File: src/rtl/bf2_pair_feeder_if.sv
// bf2_pair_feeder_if: sample stream in, butterfly operand pairs out
interface bf2_pair_feeder_if #(parameter int WIDTH = 13, parameter int DEPTH = 2);
   logic                           din_valid;
   logic                           din_sof;
   logic signed [WIDTH*DEPTH-1:0]  din_R;
   logic signed [WIDTH*DEPTH-1:0]  din_Q;
   logic signed [WIDTH*DEPTH-1:0]  dout_R_1;
   logic signed [WIDTH*DEPTH-1:0]  dout_Q_1;
   logic signed [WIDTH*DEPTH-1:0]  dout_R_2;
   logic signed [WIDTH*DEPTH-1:0]  dout_Q_2;
   logic                           dout_en;
   logic                           dout_last;
   logic                           frame_err;
   modport master (
      output din_valid, din_sof, din_R, din_Q,
      input  dout_R_1, dout_Q_1, dout_R_2, dout_Q_2, dout_en, dout_last, frame_err
   );
   modport slave (
      input  din_valid, din_sof, din_R, din_Q,
      output dout_R_1, dout_Q_1, dout_R_2, dout_Q_2, dout_en, dout_last, frame_err
   );
endinterface

File: src/rtl/bf2_pair_feeder.sv
// bf2_pair_feeder: buffers the first half-frame and emits x[k] / x[k+N/2] operand pairs
module bf2_pair_feeder #(
   parameter int WIDTH = 13,
   parameter int DEPTH = 2,
   parameter int N     = 16
) (
   input logic              clk,
   input logic              rstn,
   bf2_pair_feeder_if.slave bus
);
   localparam int HALF = N / (2 * DEPTH);
   localparam int CW   = (HALF > 1) ? $clog2(HALF) : 1;
   localparam int VW   = WIDTH * DEPTH;
   typedef enum logic [1:0] {IDLE, FILL, PAIR} state_t;
   state_t        state, nxt_state;
   logic [CW-1:0] cnt, nxt_cnt, wr_addr;
   logic          wr, pair, pair_last, abort, cnt_end;
   logic [VW-1:0] mem_r [HALF];
   logic [VW-1:0] mem_q [HALF];
   // next state, counter and buffer write decode; a sof beat always restarts the frame
   always_comb begin
      nxt_state = state;
      nxt_cnt   = cnt;
      wr        = 1'b0;
      pair      = 1'b0;
      pair_last = 1'b0;
      abort     = 1'b0;
      cnt_end   = (cnt == CW'(HALF - 1));
      wr_addr   = bus.din_sof ? '0 : cnt;
      if (bus.din_valid) begin
         if (bus.din_sof) begin
            wr        = 1'b1;
            abort     = (state != IDLE);
            nxt_state = FILL;
            nxt_cnt   = CW'(1);
         end else if (state == FILL) begin
            wr        = 1'b1;
            nxt_cnt   = cnt_end ? '0 : cnt + 1'b1;
            nxt_state = cnt_end ? PAIR : FILL;
         end else if (state == PAIR) begin
            pair      = 1'b1;
            pair_last = cnt_end;
            nxt_cnt   = cnt_end ? '0 : cnt + 1'b1;
            nxt_state = cnt_end ? IDLE : PAIR;
         end
      end
   end
   // control state and registered operand pairs; pair data holds while no pair is issued
   always_ff @(posedge clk or negedge rstn) begin
      if (!rstn) begin
         state         <= IDLE;
         cnt           <= '0;
         bus.dout_R_1  <= '0;
         bus.dout_Q_1  <= '0;
         bus.dout_R_2  <= '0;
         bus.dout_Q_2  <= '0;
         bus.dout_en   <= 1'b0;
         bus.dout_last <= 1'b0;
         bus.frame_err <= 1'b0;
      end else begin
         state         <= nxt_state;
         cnt           <= nxt_cnt;
         bus.dout_en   <= pair;
         bus.dout_last <= pair_last;
         bus.frame_err <= abort;
         if (pair) begin
            bus.dout_R_1 <= mem_r[cnt];
            bus.dout_Q_1 <= mem_q[cnt];
            bus.dout_R_2 <= bus.din_R;
            bus.dout_Q_2 <= bus.din_Q;
         end
      end
   end
   // half-frame buffer, deliberately unreset: every word is written before it is read
   always_ff @(posedge clk) begin
      if (wr) begin
         mem_r[wr_addr] <= bus.din_R;
         mem_q[wr_addr] <= bus.din_Q;
      end
   end
endmodule

File: src/flat_wrapper.sv
// flat-port wrapper written by rule: the top's interface ports become plain ports
module bf2_pair_feeder_flat 
#(
   parameter int WIDTH = 13,
   parameter int DEPTH = 2,
   parameter int N     = 16
)
  (clk, rstn, bus_din_valid, bus_din_sof, bus_din_R, bus_din_Q, bus_dout_R_1, bus_dout_Q_1, bus_dout_R_2, bus_dout_Q_2, bus_dout_en, bus_dout_last, bus_frame_err);
  bf2_pair_feeder_if #(.WIDTH(WIDTH), .DEPTH(DEPTH)) bus_i ();
  input logic clk;
  input logic rstn;
  input wire logic [$bits(bus_i.din_valid)-1:0] bus_din_valid;
  input wire logic [$bits(bus_i.din_sof)-1:0] bus_din_sof;
  input wire logic [$bits(bus_i.din_R)-1:0] bus_din_R;
  input wire logic [$bits(bus_i.din_Q)-1:0] bus_din_Q;
  output wire logic [$bits(bus_i.dout_R_1)-1:0] bus_dout_R_1;
  output wire logic [$bits(bus_i.dout_Q_1)-1:0] bus_dout_Q_1;
  output wire logic [$bits(bus_i.dout_R_2)-1:0] bus_dout_R_2;
  output wire logic [$bits(bus_i.dout_Q_2)-1:0] bus_dout_Q_2;
  output wire logic [$bits(bus_i.dout_en)-1:0] bus_dout_en;
  output wire logic [$bits(bus_i.dout_last)-1:0] bus_dout_last;
  output wire logic [$bits(bus_i.frame_err)-1:0] bus_frame_err;
  assign bus_i.din_valid = bus_din_valid;
  assign bus_i.din_sof = bus_din_sof;
  assign bus_i.din_R = bus_din_R;
  assign bus_i.din_Q = bus_din_Q;
  assign bus_dout_R_1 = bus_i.dout_R_1;
  assign bus_dout_Q_1 = bus_i.dout_Q_1;
  assign bus_dout_R_2 = bus_i.dout_R_2;
  assign bus_dout_Q_2 = bus_i.dout_Q_2;
  assign bus_dout_en = bus_i.dout_en;
  assign bus_dout_last = bus_i.dout_last;
  assign bus_frame_err = bus_i.frame_err;
  bf2_pair_feeder #(.WIDTH(WIDTH), .DEPTH(DEPTH), .N(N)) u_core (.clk(clk), .rstn(rstn), .bus(bus_i));
endmodule
File: config.mk
export PLATFORM = ihp-sg13g2
export DESIGN_NAME = bf2_pair_feeder_flat
export DESIGN_NICKNAME = d
export VERILOG_FILES = /design/src/rtl/bf2_pair_feeder_if.sv /design/src/rtl/bf2_pair_feeder.sv /design/src/flat_wrapper.sv
export SDC_FILE = /design/constraint.sdc
export NUM_CORES = 1
export LEC_CHECK = 0
export CAP_MARGIN = 20
export CORE_UTILIZATION = 30
export CTS_CLUSTER_SIZE = 8
export DETAILED_ROUTE_END_ITERATION = 8
export DONT_BUFFER_PORTS = 1
export SLEW_MARGIN = 20
export SYNTH_ARGS = -nofsm -noshare
export SYNTH_HDL_FRONTEND = slang
export SYNTH_SLANG_ARGS = --single-unit
File: constraint.sdc
create_clock -name clk -period 1.4 [get_ports clk]
set_clock_uncertainty 0.05 [all_clocks]
set_input_delay 0 -clock clk [delete_from_list [all_inputs] [get_ports clk]]
set_output_delay 0 -clock clk [all_outputs]
set_load 0.005 [all_outputs]
File: ihp-sg13g2_excerpts/config.mk
# From ihp-sg13g2/config.mk (excerpt)
# The design's config.mk overrides what is set with ?=.
export DONT_USE_CELLS += \
sg13g2_lgcp_1 \
sg13g2_sighold \
sg13g2_slgcp_1 \
sg13g2_dfrbp_2
export MIN_ROUTING_LAYER    ?= Metal2
export MAX_ROUTING_LAYER    ?= Metal5
File: ihp-sg13g2_excerpts/tech.lef
# From ihp-sg13g2/lef/sg13g2_tech.lef (excerpt)
LAYER Metal2
  TYPE ROUTING ;
  DIRECTION VERTICAL ;
  PITCH 0.48 ;
  WIDTH 0.20 ;
END Metal2
LAYER Metal3
  TYPE ROUTING ;
  DIRECTION HORIZONTAL ;
  PITCH 0.42 ;
  WIDTH 0.20 ;
END Metal3
LAYER Metal4
  TYPE ROUTING ;
  DIRECTION VERTICAL ;
  PITCH 0.48 ;
  WIDTH 0.20 ;
END Metal4
LAYER Metal5
  TYPE ROUTING ;
  DIRECTION HORIZONTAL ;
  PITCH 0.42 ;
  WIDTH 0.20 ;
END Metal5
# From ihp-sg13g2/lef/sg13g2_stdcell.lef (excerpt)
SITE CoreSite
  CLASS CORE ;
  SIZE 0.48 BY 3.78 ;
END CoreSite
File: ihp-sg13g2_excerpts/setRC.tcl
# From ihp-sg13g2/setRC.tcl (excerpt)
# kohm/um and pF/um, for estimates until the routed wires are extracted.
set_layer_rc -layer Metal2 -resistance 2.53519E-03 -capacitance 1.69121E-04
set_layer_rc -layer Metal3 -resistance 1.54329E-03 -capacitance 1.82832E-04
set_layer_rc -layer Metal4 -resistance 6.31424E-04 -capacitance 1.66454E-04
set_layer_rc -layer Metal5 -resistance 6.84051E-04 -capacitance 8.57431E-05
set_wire_rc -signal -resistance 2.07259E-03 -capacitance 1.73072E-04
set_wire_rc -clock -resistance 2.48603E-03 -capacitance 1.44812E-04
File: ihp-sg13g2_excerpts/cells.lib
/* Excerpt of the cell library that the flow read, with its values unchanged. It holds, for a
   selection of cell families, the type with the most total area after synthesis of the first run.
   It also covers part of the worst setup path after synthesis of the first run. Delay tables are
   given for some arcs of that path, cut to the rows and columns near its slews and loads. Of an
   arc's conditions, only those that set its delay on the path are kept. Other cells, attributes and
   tables are omitted. */
/* ihp-sg13g2/lib/sg13g2_stdcell_typ_1p20V_25C.lib */
library (sg13g2_stdcell_typ_1p20V_25C) {
  delay_model : table_lookup;
  capacitive_load_unit (1,pf);
  leakage_power_unit : "1pW";
  time_unit : "1ns";
  voltage_unit : "1V";
  nom_temperature : 25;
  nom_voltage : 1.2;
  operating_conditions (sg13g2_stdcell_typ_1p20V_25C) {
    process : 1;
    temperature : 25;
    voltage : 1.2;
  }
  lu_table_template (TIMING_DELAY_7x7ds1) {
    variable_1 : input_net_transition;
    variable_2 : total_output_net_capacitance;
  }
  cell (sg13g2_buf_16) {
    area : 45.36;
    cell_leakage_power : 1385.39;
    pin (X) {
      direction : "output";
      function : "A";
      max_capacitance : 4.8;
      timing () {
        related_pin : "A";
        timing_sense : positive_unate;
        timing_type : combinational;
        cell_rise (TIMING_DELAY_7x7ds1) {
          index_1 ("0.0186, 0.0966");
          index_2 ("0.001, 0.3744");
          values ( \
            "0.0559696, 0.129942", \
            "0.09361, 0.168776" \
          );
        }
      }
    }
    pin (A) {
      direction : "input";
      capacitance : 0.0170499;
    }
  }
  cell (sg13g2_buf_8) {
    area : 23.5872;
    pin (X) {
      direction : "output";
      function : "A";
      max_capacitance : 2.4;
      timing () {
        related_pin : "A";
        timing_sense : positive_unate;
        timing_type : combinational;
        cell_rise (TIMING_DELAY_7x7ds1) {
          index_1 ("0.0186, 0.0966, 0.174");
          index_2 ("0.001, 0.1872");
          values ( \
            "0.0558704, 0.128711", \
            "0.0936785, 0.167695", \
            "0.118276, 0.194256" \
          );
        }
      }
    }
    pin (A) {
      direction : "input";
      capacitance : 0.00856578;
    }
  }
  cell (sg13g2_dfrbpq_1) {
    area : 48.9888;
    cell_leakage_power : 510.516;
    pin (Q) {
      direction : "output";
      function : "IQ";
      max_capacitance : 0.3;
      timing () {
        related_pin : "CLK";
        timing_sense : non_unate;
        timing_type : rising_edge;
        cell_rise (TIMING_DELAY_7x7ds1) {
          index_1 ("0.0186, 0.0966");
          index_2 ("0.001, 0.0234, 0.039");
          values ( \
            "0.156312, 0.221556, 0.264872", \
            "0.193883, 0.259702, 0.303134" \
          );
        }
      }
    }
    pin (CLK) {
      direction : "input";
      capacitance : 0.00276968;
    }
    pin (D) {
      direction : "input";
      capacitance : 0.00141962;
    }
    pin (RESET_B) {
      direction : "input";
      capacitance : 0.00508666;
    }
    ff (IQ,IQN) {
      clear : "RESET_B'";
      clocked_on : "CLK";
      next_state : "D";
    }
  }
  cell (sg13g2_mux2_1) {
    area : 18.144;
    cell_leakage_power : 246.339;
    pin (X) {
      direction : "output";
      function : "(!S*A0)+(S*A1)";
      max_capacitance : 0.3;
      timing () {
        related_pin : "S";
        timing_sense : negative_unate;
        timing_type : combinational;
        when : "(A0 * !A1)";
        cell_fall (TIMING_DELAY_7x7ds1) {
          index_1 ("0.0186, 0.0966");
          index_2 ("0.001, 0.0234");
          values ( \
            "0.138607, 0.204684", \
            "0.171992, 0.237997" \
          );
        }
      }
    }
    pin (A0) {
      direction : "input";
      capacitance : 0.00278055;
    }
    pin (A1) {
      direction : "input";
      capacitance : 0.00288461;
    }
    pin (S) {
      direction : "input";
      capacitance : 0.00505031;
    }
  }
  cell (sg13g2_nand2_2) {
    area : 10.8864;
    pin (Y) {
      direction : "output";
      function : "!(A*B)";
      max_capacitance : 0.6;
      timing () {
        related_pin : "B";
        timing_sense : negative_unate;
        timing_type : combinational;
        cell_fall (TIMING_DELAY_7x7ds1) {
          index_1 ("0.0186, 0.0966, 0.174");
          index_2 ("0.001, 0.0468");
          values ( \
            "0.0335398, 0.133185", \
            "0.0573555, 0.170153", \
            "0.0707263, 0.201703" \
          );
        }
      }
    }
    pin (A) {
      direction : "input";
      capacitance : 0.00559162;
    }
    pin (B) {
      direction : "input";
      capacitance : 0.00571313;
    }
  }
  cell (sg13g2_nor2b_2) {
    area : 12.7008;
    pin (Y) {
      direction : "output";
      function : "!(A+!B_N)";
      max_capacitance : 0.6;
      timing () {
        related_pin : "B_N";
        timing_sense : positive_unate;
        timing_type : combinational;
        cell_rise (TIMING_DELAY_7x7ds1) {
          index_1 ("0.0186, 0.0966");
          index_2 ("0.001, 0.0468");
          values ( \
            "0.0785573, 0.213982", \
            "0.116584, 0.252127" \
          );
        }
      }
    }
    pin (A) {
      direction : "input";
      capacitance : 0.00567165;
    }
    pin (B_N) {
      direction : "input";
      capacitance : 0.00268047;
    }
  }
  cell (sg13g2_nor3_2) {
    area : 16.3296;
    pin (Y) {
      direction : "output";
      function : "!(A+B+C)";
      max_capacitance : 0.6;
      timing () {
        related_pin : "C";
        timing_sense : negative_unate;
        timing_type : combinational;
        cell_rise (TIMING_DELAY_7x7ds1) {
          index_1 ("0.0186, 0.0966");
          index_2 ("0.001, 0.0468");
          values ( \
            "0.0462979, 0.253526", \
            "0.0695274, 0.282839" \
          );
        }
      }
    }
    pin (A) {
      direction : "input";
      capacitance : 0.00575969;
    }
    pin (B) {
      direction : "input";
      capacitance : 0.0057518;
    }
    pin (C) {
      direction : "input";
      capacitance : 0.00557185;
    }
  }
  cell (sg13g2_o21ai_1) {
    area : 9.072;
    cell_leakage_power : 126.64;
    pin (Y) {
      direction : "output";
      function : "!((A1+A2)*B1)";
      max_capacitance : 0.3;
    }
    pin (A1) {
      direction : "input";
      capacitance : 0.00337155;
    }
    pin (A2) {
      direction : "input";
      capacitance : 0.0033406;
    }
    pin (B1) {
      direction : "input";
      capacitance : 0.00320963;
    }
  }
}
### The excerpt's cells in the synthesized netlist of the first run

Instances and area
* dfrbpq_1: number 319, total area 15627.4 um^2
* mux2_1: number 308, total area 5588.4 um^2
* buf_16: number 12, total area 544.3 um^2
* buf_8: number 23, total area 542.5 um^2
* o21ai_1: number 4, total area 36.3 um^2
* nor3_2: number 2, total area 32.7 um^2
* nor2b_2: number 2, total area 25.4 um^2
* nand2_2: number 1, total area 10.9 um^2
* types not in the excerpt (18): number 99, total area 2487.5 um^2
* all cells: number 770, total area 24895.4 um^2

### Slew, load and delay along the worst setup path after synthesis of the first run

OpenSTA, ideal clock, no wires.

* kind: reg-to-reg
* clock arrival at the launching flip-flop: 0.0000 ns

Arcs
* dfrbpq_1: timing arc CLK->Q, edges rise->rise, input transition 0.0000 ns, load 0.0087 pF, cell delay 0.1698 ns
* buf_8: timing arc A->X, edges rise->rise, input transition 0.0467 ns, load 0.0204 pF, cell delay 0.0771 ns
* nor2b_2: timing arc B_N->Y, edges rise->rise, input transition 0.0250 ns, load 0.0089 pF, cell delay 0.1052 ns
* nand2_2: timing arc B->Y, edges rise->fall, input transition 0.0596 ns, load 0.0163 pF, cell delay 0.0816 ns
* nor3_2: timing arc C->Y, edges fall->rise, input transition 0.0666 ns, load 0.0087 pF, cell delay 0.0961 ns
* buf_8: timing arc A->X, edges rise->rise, input transition 0.0970 ns, load 0.0969 pF, cell delay 0.1319 ns
* buf_16: timing arc A->X, edges rise->rise, input transition 0.0629 ns, load 0.0510 pF, cell delay 0.0874 ns
* mux2_1: timing arc S->X, edges rise->fall, input transition 0.0285 ns, load 0.0014 pF, cell delay 0.1441 ns

* data arrival time: 0.8931 ns
* data required time: 1.2284 ns
* setup slack: 0.3353 ns

==> metrics.log, run 1 <==
[metrics] Total GRT Usage: 5.27%
[metrics] WP data required: 1500 ps
[metrics] First DRT Iteration DRCs: 252
[metrics] share of the core filled with cells: 35.8%
[metrics] VDD IR-drop max: 12.3 mV
[metrics] initial antenna violation count: 0
[metrics] global-route wire length before repair: 61.9 mm
[metrics] setup_tns: 0 ps
[metrics] CTS clock-pin slew for the worst setup and hold paths: 20 ps
[metrics] total clock sinks: 319
[metrics] total number of vias: 6,825
[metrics] reg-to-reg startpoint: u_core.cnt[1]$_DFFE_PN0P_
[metrics] I/O pins: 163
[metrics] final worst path period share: 92.9%
[metrics] total number of yosys warnings: 1
[metrics] Root Buffer Master: sg13g2_buf_16
[metrics] Total Die Area: 0.104 sq mm
[metrics] top fanout value on the critical path: 10
[metrics] Starting Density: 30.5%
[metrics] area occupied by multi-input gates: 0.00796 sq mm
[metrics] transition at the pin with the smallest max-transition slack: 507 ps
[metrics] Final nets: 1,170
[metrics] wire length the detailed router placed on Metal2: 23.2 mm
[metrics] Final Slew Violations: 0
[metrics] worst-case register-to-register setup slack: 110 ps
[metrics] count of H-tree levels built during CTS: 3
[metrics] result of the run: finished, violations left
[metrics] Well-Tap Cells: 0
[metrics] cell area after synthesis: 0.0249 sq mm
[metrics] relative slew slack: 79.8%
[metrics] power density of the placed cells: 1100 mW/mm^2
[metrics] DR DRC count: 0
[metrics] combined flip-flop and latch cell area: 0.0156 sq mm
[metrics] signal arrival time at the worst endpoint: 1400 ps
[metrics] Avg Inst Size Synth: 32.3 sq um
[metrics] core region area: 0.0815 sq mm
[metrics] floorplan die width: 323 um
[metrics] floorplan row count: 75
[metrics] fill count: 4,814
[metrics] overall die height: 323 um
[metrics] number of port buffers: 0
[metrics] Critical Path End Type: flip-flop
[metrics] number of instances in the synthesized netlist: 770
[metrics] count of TritonRoute iterations in the first routing pass: 4
[metrics] Post-Route WL: 42.4 mm
[metrics] Register-to-Register Path Depth: 5
[metrics] TritonCTS clock tree: done
[metrics] max-fanout violation count: 1
[metrics] kind of start point of the critical path: input pin
[metrics] library cells used by synthesis: 26
[metrics] worst hold slack after final layout: -196 ps
[metrics] share of post-route cells with drive strength above 1: 10.4%
[metrics] Worst Hold Class: input pin to async pin
[metrics] Area growth syn-to-layout: 17.3%
[metrics] Routed wire per std cell: 37.9 um
[metrics] number of maximum-capacitance violations: 0
[metrics] global route total overflow: 0
[metrics] Clk Latency, worst-skew pair: 270 ps
[metrics] CTS Buf Count: 49
[metrics] total Metal3 wirelength after detailed routing: 19.1 mm
[metrics] Metal4 wirelength from detailed routing: 123 um
[metrics] sequential cell area fraction in the yosys report: 62.8%
[metrics] Leakage: 3.50 uW
[metrics] detailed placement HPWL: 29.6 mm
[metrics] maximum count of clock buffers along a single path: 3
[metrics] critical register-to-register path endpoint: u_core.state[1]$_DFFE_PN0P_
[metrics] final number of hold-violating endpoints: 94
[metrics] routed vias/inst: 6.10
[metrics] setup slack at placement: 40.3 ps
[metrics] commonest cells after routing, fill and taps aside: sg13g2_dfrbpq_1 (319), sg13g2_mux2_1 (308), sg13g2_tiehi (208), sg13g2_dlygate4sd3_1 (56), sg13g2_mux4_1 (52)
[metrics] post-route cell area: 0.0292 sq mm
[metrics] maximum number of pins on one net before global-route repair: 112
[metrics] instance area after placement: 0.0260 sq mm
[metrics] vias in the first global route: 7,737
[metrics] antenna violation net count after detailed routing: 0
[metrics] setup repair after global routing missed its margin: no
[metrics] highest attainable clock frequency: 0.769 GHz
[metrics] violated checks: hold timing, fanout limit
[metrics] flip-flop and latch count after synthesis: 319
[metrics] most common library cell in the layout ignoring fill and taps: sg13g2_dfrbpq_1
[metrics] fin worst setup slack: 99.3 ps
[metrics] number of setup violations in the final report: 0
[metrics] placer congestion estimate: 0.499
[metrics] post-layout min period: 1300 ps
[metrics] Setup CP Type: input pin to flip-flop
[sequential cells by signal, summed over array words and instances (netlist names), 2 cells and up]
signal	count
u_core.mem_r	104
u_core.bus.dout_R_1	26
u_core.state	2
u_core.bus.dout_Q_1	26
u_core.mem_q	104
u_core.bus.dout_R_2	26
u_core.bus.dout_Q_2	26
u_core.cnt	2
[worst max-delay path by stage]
stage | start | endpoint | slack, ps | cells past startpoint
3_3_place_gp | u_core.state[1]$_DFFE_PN0P_ | u_core.mem_q[2][18]$_DFFE_PP_ | 80 | 6
2_1_floorplan | u_core.state[0]$_DFFE_PN0P_ | u_core.mem_q[2][0]$_DFFE_PP_ | 340 | 7
5_1_grt | u_core.state[1]$_DFFE_PN0P_ | u_core.mem_q[2][8]$_DFFE_PP_ | 6 | 7
4_1_cts | u_core.state[1]$_DFFE_PN0P_ | u_core.mem_q[2][21]$_DFFE_PP_ | 40 | 6
3_5_place_dp | u_core.state[1]$_DFFE_PN0P_ | u_core.mem_q[2][21]$_DFFE_PP_ | 40 | 6
6_report | bus_din_valid | u_core.mem_q[2][2]$_DFFE_PP_ | 100 | 8
[cells in the mapped netlist]
library cell	instances	share of area, %
sg13g2_inv_1	2	0.044
sg13g2_dfrbpq_1	319	63
sg13g2_nor2_2	1	0.044
sg13g2_buf_4	8	0.47
sg13g2_buf_1	1	0.029
sg13g2_mux2_2	4	0.32
sg13g2_o21ai_1	4	0.15
sg13g2_tiehi	1	0.029
sg13g2_nand2b_1	2	0.073
sg13g2_nand2_1	4	0.12
sg13g2_a21oi_1	2	0.073
sg13g2_nand3_1	3	0.11
sg13g2_xor2_1	1	0.058
sg13g2_mux4_1	52	8.0
sg13g2_buf_2	9	0.33
sg13g2_buf_16	12	2.2
sg13g2_nor2b_1	2	0.073
sg13g2_nor3_2	2	0.13
sg13g2_nand2_2	1	0.044
sg13g2_buf_8	23	2.2
sg13g2_mux2_1	308	22
sg13g2_nor2b_2	2	0.10
sg13g2_and3_1	1	0.051
sg13g2_and4_1	1	0.058
sg13g2_and2_1	2	0.073
sg13g2_nor2_1	3	0.087
[cells by family after synthesis]
family	synth area share, %
XOR/XNOR	0.0583
other	0.0292
multiplexers	30.7
AO/OA/AOI/OAI	0.219
buffers and inverters	5.23
flip-flops	62.8
AND/OR/NAND/NOR	0.962
[where the power goes]
group	internal, uW	switching (uW)
combinational	3720	1710
clock	5090	2680
sequential	17400	1500
[per-layer routing]
metal | share of wire (%) | global-route usage [%]
Metal5 | 0 | 0
Metal2 | 55 | 12.9
Metal4 | 0.29 | 0
Metal3 | 45 | 8.58
[timing repair]
item	4_1_cts	5_1_grt
hold endpoints to repair	332	17
hold buffers	55	1
endpoints found under the setup margin	0	16
gates resized for setup	0	4
setup buffers	0	2
[worst max-delay path, stage by stage]
cell and delay [ps]:
sg13g2_dlygate4sd3_1 420, sg13g2_nor2b_2 170, sg13g2_nand2_2 100, sg13g2_nor3_2 120, sg13g2_buf_2 110, sg13g2_buf_2 170, sg13g2_buf_8 130, sg13g2_mux2_1 160
[layout make-up]
cell class,instances,area share [%]
Sequential cell,319,53.5
Multi-Input combinational cell,395,27.3
Clock buffer,49,7.61
Timing Repair Buffer,139,6.27
Tie cell,208,5.17
Antenna cell,6,0.112
Inverter,2,0.0373
Clock inverter,1,0.0186
[stage by stage]
stage / total power, uW / cells
3_5_place_dp: 24400 / 1005
2_1_floorplan: 23100 / 977
5_1_grt: 33400 / 1113
3_3_place_gp: 24200 / 1005
6_report: 32100 / 1119
4_1_cts: 32400 / 1110
(Power assumes the default switching activity.)
==> inputs of run 2 (changes only) <==
--- a/config.mk
+++ b/config.mk
@@ -7,6 +7,7 @@
 export LEC_CHECK = 0
 export CAP_MARGIN = 20
 export CORE_UTILIZATION = 30
+export CTS_BUF_LIST = sg13g2_buf_8
 export CTS_CLUSTER_SIZE = 8
 export DETAILED_ROUTE_END_ITERATION = 8
 export DONT_BUFFER_PORTS = 1
==> constraint.sdc (replaced) <==
create_clock -name clk -period 1.69 [get_ports clk]
set_clock_uncertainty 0.05 [all_clocks]
set_input_delay 0 -clock clk [delete_from_list [all_inputs] [get_ports clk]]
set_output_delay 0 -clock clk [all_outputs]
set_load 0.005 [all_outputs]
==> run 2 against run 1 <==
Effect of this change:
- combinational power down 16%
- setup slack gained 92 ps
- the flow finishes with violations (fanout limit)
- largest power group unchanged
- register-to-register slack gained 80 ps
- final area down 3.4%
- non-clock buffer count is 6 lower
==> metrics.log, run 2 (synthesis gave the netlist of run 1 again) <==
[metrics] detailed placement HPWL: 29.5 mm (was 29.6 mm)
[metrics] Starting Density: 30.5% (unchanged)
[metrics] First DRT Iteration DRCs: 193 (was 252)
[metrics] maximum count of clock buffers along a single path: 3 (unchanged)
[metrics] result of the run: finished, violations left (unchanged)
[metrics] crit-path cells: buf_1 -> buf_1 -> and4_1 -> a21oi_1 -> o21ai_1 -> dlygate4sd3_1 (was dlygate4sd3_1 -> nor2b_2 -> nand2_2 -> nor3_2 -> buf_2 -> buf_2 -> buf_8 -> mux2_1)
[metrics] Well-Tap Cells: 0 (unchanged)
[metrics] Routed wire per std cell: 38.3 um (was 37.9 um)
[metrics] relative slew slack: 69.8% (was 79.8%)
[metrics] Setup CP Type: flip-flop to flip-flop (was input pin to flip-flop)
[metrics] Total GRT Usage: 5.26% (was 5.27%)
[metrics] CTS clock-pin slew for the worst setup and hold paths: 40 ps (was 20 ps)
[metrics] cell at the slowest stage of the critical path: sg13g2_dlygate4sd3_1 (unchanged)
[metrics] Final Slew Violations: 0 (unchanged)
[metrics] total number of vias: 6,798 (was 6,825)
[metrics] count of H-tree levels built during CTS: 3 (unchanged)
[metrics] worst hold slack after final layout: 59.4 ps (was -196 ps)
[metrics] setup slack at placement: 271 ps (was 40.3 ps)
[metrics] Post-CTS Setup Repair Bufs: 0 (unchanged)
[metrics] placer congestion estimate: 0.492 (was 0.499)
[metrics] most common library cell in the layout ignoring fill and taps: sg13g2_dfrbpq_1 (unchanged)
[metrics] Total Die Area: 0.104 sq mm (unchanged)
[metrics] VDD IR-drop max: 8.30 mV (was 12.3 mV)
[metrics] maximum number of pins on one net before global-route repair: 112 (unchanged)
[metrics] biggest regs: u_core.mem_q x104, u_core.mem_r x104 (unchanged)
[metrics] Critical Path End Type: flip-flop (unchanged)
[metrics] fin worst setup slack: 191 ps (was 99.3 ps)
[metrics] Post-CTS Hold Fix Bufs: 55 (unchanged)
[metrics] overall die height: 323 um (unchanged)
[metrics] I/O pins: 163 (unchanged)
[metrics] final number of hold-violating endpoints: 0 (was 94)
[metrics] floorplan die width: 323 um (unchanged)
[metrics] highest attainable clock frequency: 0.667 GHz
[metrics] fill count: 4,868 (was 4,814)
[metrics] Max stage delay on crit path: 380 ps (was 420 ps)
[metrics] Metal2 demand-to-capacity share in global routing: 12.6% (was 12.9%)
[metrics] Clk Latency, worst-skew pair: 310 ps (was 270 ps)
[metrics] violated checks: fanout limit (was hold timing, fanout limit)
[metrics] total clock sinks: 319 (unchanged)
[metrics] power density of the placed cells: 872 mW/mm^2 (was 1100 mW/mm^2)
[metrics] post-layout min period: 1500 ps
[metrics] number of maximum-capacitance violations: 0 (unchanged)
[metrics] final worst path period share: 88.7%
[metrics] GR Metal3 Demand/Resource: 8.79% (was 8.58%)
[metrics] top fanout value on the critical path: 7 (was 10)
[metrics] core region area: 0.0815 sq mm (unchanged)
[metrics] floorplan row count: 75 (unchanged)
[metrics] transition at the pin with the smallest max-transition slack: 758 ps (was 507 ps)
[metrics] share of post-route cells with drive strength above 1: 10.1% (was 10.4%)
[metrics] area occupied by multi-input gates: 0.00796 sq mm (about the same)
[metrics] number of setup violations in the final report: 0 (unchanged)
[metrics] global route total overflow: 0 (unchanged)
[metrics] CTS resizes: 0 (unchanged)
[metrics] Worst Hold Class: input pin to flip-flop (was input pin to async pin)
[metrics] TritonCTS clock tree: done (unchanged)
[metrics] setup_tns: 0 ps (unchanged)
[metrics] kind of start point of the critical path: flip-flop (was input pin)
[metrics] WP data required: 1830 ps (was 1500 ps)
[metrics] number of placed instances with taps included: 997 (was 1,005)
[metrics] CTS Buf Count: 50 (was 49)
[metrics] GR Util Metal4: 0% (unchanged)
[metrics] DR DRC count: 0 (unchanged)
[metrics] Root Buffer Master: sg13g2_buf_8 (was sg13g2_buf_16)
[metrics] routed vias/inst: 6.07 (was 6.10)
[metrics] Final nets: 1,165 (was 1,170)
[metrics] initial antenna violation count: 0 (unchanged)
[metrics] global-route wire length before repair: 61.7 mm (was 61.9 mm)
[metrics] Area growth syn-to-layout: 13.3% (was 17.3%)
[metrics] Antenna diodes: 0 (was 6)
[metrics] signal arrival time at the worst endpoint: 1640 ps (was 1400 ps)
[metrics] commonest cells after routing, fill and taps aside: sg13g2_dfrbpq_1 (319), sg13g2_mux2_1 (308), sg13g2_tiehi (208), sg13g2_buf_8 (61), sg13g2_dlygate4sd3_1 (58) (was sg13g2_dfrbpq_1 (319), sg13g2_mux2_1 (308), sg13g2_tiehi (208), sg13g2_dlygate4sd3_1 (56), sg13g2_mux4_1 (52))
[metrics] vias in the first global route: 7,699 (was 7,737)
[metrics] Leakage: 3.54 uW (was 3.50 uW)
[metrics] count of TritonRoute iterations in the first routing pass: 4 (unchanged)
[metrics] Most Frequent Cell on Critical Path: sg13g2_buf_1 (was sg13g2_buf_2)
[metrics] Post-Route WL: 42.9 mm (was 42.4 mm)
[metrics] gr busiest metal: Metal2 (unchanged)
[metrics] antenna violation net count after detailed routing: 0 (unchanged)
[metrics] non-filler cells, final: 1,120 (was 1,119)
[metrics] number of port buffers: 0 (unchanged)
[metrics] max-fanout violation count: 5 (was 1)
[metrics] combined flip-flop and latch cell area: 0.0156 sq mm (unchanged)
[metrics] setup repair after global routing missed its margin: no (unchanged)
[run 2: changes by cell type in the layout (fill, tap and decap cells not counted), sizes merged]
cell	previous run	this run
antennanp	6	0
buf	132	133
dlygate4sd3	56	58
inv	3	7
[run 2: final cells by class]
class	count	area share, %
Clock inverter	5	0.103
Timing Repair Buffer	133	6.06
Clock buffer	58	4.85
Inverter	2	0.0386
Multi-Input combinational cell	395	28.2
Sequential cell	319	55.4
Tie cell	208	5.35
[run 2: final timing paths]
path | from | slack, ps | end | cells after the start
max reg2reg | u_core.cnt[1]$_DFFE_PN0P_ | 190 | u_core.state[1]$_DFFE_PN0P_ | 6
max in group asynchronous | rstn | 660 | u_core.bus.dout_R_2[25]$_DFFE_PN0P_ | 2
min | bus_din_valid | 60 | u_core.mem_q[0][12]$_DFFE_PP_ | 3
min in group asynchronous | rstn | 650 | u_core.bus.dout_R_1[3]$_DFFE_PN0P_ | 1
max | u_core.cnt[1]$_DFFE_PN0P_ | 190 | u_core.state[1]$_DFFE_PN0P_ | 6
min reg2reg | u_core.mem_q[2][1]$_DFFE_PP_ | 270 | u_core.mem_q[2][1]$_DFFE_PP_ | 1
[run 2: power breakdown]
group | switching (uW) | internal, uW | total, uW
logic | 1490 | 3040 | 4530
registers | 1240 | 14400 | 15600
clock network | 1930 | 2530 | 4470
total | 4660 | 19900 | 24600
[run 2: layer usage]
| metal | vias up | wire (um) |
|---|---|---|
| Metal5 | - | 0 |
| Metal4 | 0 | 149 |
| Metal3 | 28 | 19700 |
| Metal2 | 3133 | 23100 |
| Metal1 | 3637 | - |
[run 2: worst max-delay path, delay by kind of cell, from the launching register on]
| family | cells | cell delay (ps) |
|---|---|---|
| DFF | 1 | 240 |
| and+or+nand+nor | 1 | 160 |
| buffers and inverters | 3 | 790 |
| AOI/OAI and AO/OA | 2 | 130 |
[run 2: metrics by stage]
stage | area [sq um] | util (%) | power [uW]
after floorplan | 26400 | - | 19100
after global placement | 25800 | 31.6 | 20100
after detailed placement | 25800 | 31.6 | 20200
after CTS | 28100 | 34.4 | 24800
after global routing | 28200 | 34.6 | 25700
final | 28200 | 34.6 | 24600
==> inputs of run 3 (changes only) <==
--- a/config.mk
+++ b/config.mk
@@ -11,6 +11,7 @@
 export CTS_CLUSTER_SIZE = 8
 export DETAILED_ROUTE_END_ITERATION = 8
 export DONT_BUFFER_PORTS = 1
+export REMOVE_ABC_BUFFERS = 1
 export SLEW_MARGIN = 20
 export SYNTH_ARGS = -nofsm -noshare
 export SYNTH_HDL_FRONTEND = slang
==> run 3 against run 2 <==
Effect of this change:
- the flow finishes with violations (hold timing, fanout limit)
- sequential power hardly changed
- highest routed layer unchanged
- register-to-register slack worse by 40 ps
- count of clock-buffer cells in the layout decreased by 1
- sequential share of layout area hardly changed
- critical path type unchanged
==> metrics.log, run 3 (synthesis gave the netlist of run 1 again) <==
[metrics] result of the run: finished, violations left (unchanged)
[metrics] violated checks: hold timing, fanout limit (was fanout limit)
[metrics] biggest regs: u_core.mem_q x104, u_core.mem_r x104 (unchanged)
[metrics] placer congestion estimate: 0.494 (was 0.492)
[metrics] floorplan row count: 75 (unchanged)
[metrics] top fanout value on the critical path: 8 (was 7)
[metrics] Post-CTS Hold Fix Bufs: 55 (unchanged)
[metrics] Leakage: 3.54 uW (about the same)
[metrics] switching component of the power: 4610 uW (was 4660 uW)
[metrics] max-fanout violation count: 1 (was 5)
[metrics] global-route wire length before repair: 61.3 mm (was 61.7 mm)
[metrics] reg-to-reg startpoint: u_core.cnt[1]$_DFFE_PN0P_ (unchanged)
[metrics] Gate power share: 18.5% (was 18.4%)
[metrics] First DRT Iteration DRCs: 198 (was 193)
[metrics] CTS resizes: 0 (unchanged)
[metrics] Clk Latency, worst-skew pair: 310 ps (about the same)
[metrics] I/O pins: 163 (unchanged)
[metrics] number of setup violations in the final report: 0 (unchanged)
[metrics] total number of vias: 6,765 (was 6,798)
[metrics] routed vias/inst: 5.99 (was 6.07)
[metrics] share of post-route cells with drive strength above 1: 8.95% (was 10.1%)
[metrics] overall die height: 323 um (unchanged)
[metrics] number of placed instances with taps included: 1,007 (was 997)
[metrics] count of TritonRoute iterations in the first routing pass: 4 (unchanged)
[metrics] vias in the first global route: 7,710 (was 7,699)
[metrics] Well-Tap Cells: 0 (unchanged)
[metrics] number of maximum-capacitance violations: 0 (unchanged)
[metrics] maximum count of clock buffers along a single path: 3 (unchanged)
[metrics] detailed placement HPWL: 29.0 mm (was 29.5 mm)
[metrics] highest attainable clock frequency: 0.649 GHz (was 0.667 GHz)
[metrics] Starting Density: 30.5% (unchanged)
[metrics] signal arrival time at the worst endpoint: 1680 ps (was 1640 ps)
[metrics] commonest cells after routing, fill and taps aside: sg13g2_dfrbpq_1 (319), sg13g2_mux2_1 (308), sg13g2_tiehi (208), sg13g2_buf_8 (61), sg13g2_dlygate4sd3_1 (58) (unchanged)
[metrics] Area growth syn-to-layout: 13.3% (about the same)
[metrics] critical register-to-register path endpoint: u_core.state[1]$_DFFE_PN0P_ (unchanged)
[metrics] CTS clock-pin slew for the worst setup and hold paths: 40 ps (about the same)
[metrics] Antenna diodes: 0 (unchanged)
[metrics] floorplan die width: 323 um (unchanged)
[metrics] post-layout min period: 1540 ps (was 1500 ps)
[metrics] Post-CTS Setup Repair Bufs: 0 (unchanged)
[metrics] share of total power consumed by net switching: 18.8% (was 18.9%)
[metrics] most common library cell in the layout ignoring fill and taps: sg13g2_dfrbpq_1 (unchanged)
[metrics] WP data required: 1830 ps (about the same)
[metrics] Worst Hold Class: input pin to async pin (was input pin to flip-flop)
[metrics] Routed wire per std cell: 37.2 um (was 38.3 um)
[metrics] capture point of the critical path: u_core.state[1]$_DFFE_PN0P_ (unchanged)
[metrics] core region area: 0.0815 sq mm (unchanged)
[metrics] maximum number of pins on one net before global-route repair: 112 (unchanged)
[metrics] non-filler cells, final: 1,129 (was 1,120)
[metrics] Setup CP Type: flip-flop to flip-flop (unchanged)
[metrics] DR DRC count: 0 (unchanged)
[metrics] power share of the sequential group: 63.5% (was 63.4%)
[metrics] Root Buffer Master: sg13g2_buf_8 (unchanged)
[metrics] Critical Path Start: u_core.cnt[1]$_DFFE_PN0P_ (unchanged)
[metrics] share of total power in the clock network: 18.1% (was 18.2%)
[metrics] Total Die Area: 0.104 sq mm (unchanged)
[metrics] CTS Buf Count: 50 (unchanged)
[metrics] fill count: 4,881 (was 4,868)
[metrics] Critical Path End Type: flip-flop (unchanged)
[metrics] Total GRT Usage: 5.20% (was 5.26%)
[metrics] VDD IR-drop max: 6.33 mV (was 8.30 mV)
[metrics] worst hold slack after final layout: -204 ps (was 59.4 ps)
[metrics] Register-to-Register Path Depth: 6 (unchanged)
[metrics] Post-Route WL: 42.0 mm (was 42.9 mm)
[metrics] transition at the pin with the smallest max-transition slack: 410 ps (was 758 ps)
[metrics] number of port buffers: 0 (unchanged)
[metrics] final number of hold-violating endpoints: 56 (was 0)
[metrics] total clock sinks: 319 (unchanged)
[metrics] Final Slew Violations: 0 (unchanged)
[metrics] final worst path period share: 91.2% (was 88.7%)
[metrics] Internal: 19,900 uW (about the same)
[metrics] power density of the placed cells: 870 mW/mm^2 (was 872 mW/mm^2)
[metrics] share of the core filled with cells: 34.6% (about the same)
[metrics] count of H-tree levels built during CTS: 3 (unchanged)
[metrics] antenna violation net count after detailed routing: 0 (unchanged)
[metrics] initial antenna violation count: 0 (unchanged)
[metrics] TritonCTS clock tree: done (unchanged)
[metrics] worst-case register-to-register setup slack: 150 ps (was 190 ps)
[metrics] setup repair after global routing missed its margin: no (unchanged)
[metrics] kind of start point of the critical path: flip-flop (unchanged)
[metrics] global route total overflow: 0 (unchanged)
[metrics] Final nets: 1,174 (was 1,165)
[metrics] relative slew slack: 83.6% (was 69.8%)
## run 3: cell count changes in the layout (fill, tap and decap cells not counted)
cell           delta
sg13g2_buf_1     +22
sg13g2_buf_2     -11
sg13g2_buf_4      -2
sg13g2_inv_2      +2
sg13g2_buf_16     -1
sg13g2_inv_1      -1
## run 3: final cells by class
cell class / instances / area (sq um) / share of cell area [%]
repair buffers: 142 / 1720 / 6.09
clock inverters: 6 / 38.1 / 0.135
multi-input cells: 395 / 7960 / 28.2
flip-flops and latches: 319 / 15600 / 55.4
tie cells: 208 / 1510 / 5.35
inverters: 2 / 10.9 / 0.0386
clock buffers: 57 / 1340 / 4.77
## run 3: worst min-delay path by stage
| stage | cells past startpoint | to | slack (ps) |
|---|---|---|---|
| after CTS | 0 | u_core.bus.dout_R_2[14]$_DFFE_PN0P_ | -250 |
| after global routing | 0 | u_core.bus.dout_R_1[18]$_DFFE_PN0P_ | 20 |
| final | 0 | u_core.bus.dout_R_1[18]$_DFFE_PN0P_ | -200 |
| after global placement | 1 | u_core.state[1]$_DFFE_PN0P_ | 40 |
| after floorplan | 1 | u_core.state[1]$_DFFE_PN0P_ | 30 |
| after detailed placement | 1 | u_core.state[1]$_DFFE_PN0P_ | 60 |
## run 3: metrics by stage
stage               total power, uW  instance area, sq um  TNS (ps)  setup slack [ps]  hold slack, ps
finish                        24500                 28200         0               149            -204
global route                  25600                 28200         0              58.7            17.8
CTS                           24800                 28100         0               127            -252
detailed placement            20100                 25800         0               230            60.9
global placement              20000                 25800         0               257            44.8
floorplan                     19300                 25100   -451050             -2090            31.3
## run 3: layer usage
layer	routed length (um)	part of all wire [%]	vias to the layer above	track usage (%)
Metal2	22200	53	3103	11.9
Metal4	61	0.15	0	0
Metal1	-	-	3650	-
Metal3	19700	47	12	9.07
Metal5	0	0	-	0
## run 3: power groups by stage
stage	registers [uW]	clock network [uW]	logic (uW)
after global routing	15900	4830	4920
after detailed placement	15800	0	4390
after global placement	15700	0	4330
after CTS	15700	4560	4560
after floorplan	15400	0	3890
final	15600	4440	4530
## run 3: critical path, cell delays in order, from the launching register on
cell and delay [ps]:
sg13g2_dfrbpq_1 260, sg13g2_buf_1 300, sg13g2_buf_1 160, sg13g2_and4_1 140, sg13g2_a21oi_1 40, sg13g2_o21ai_1 80
sg13g2_dlygate4sd3_1 370
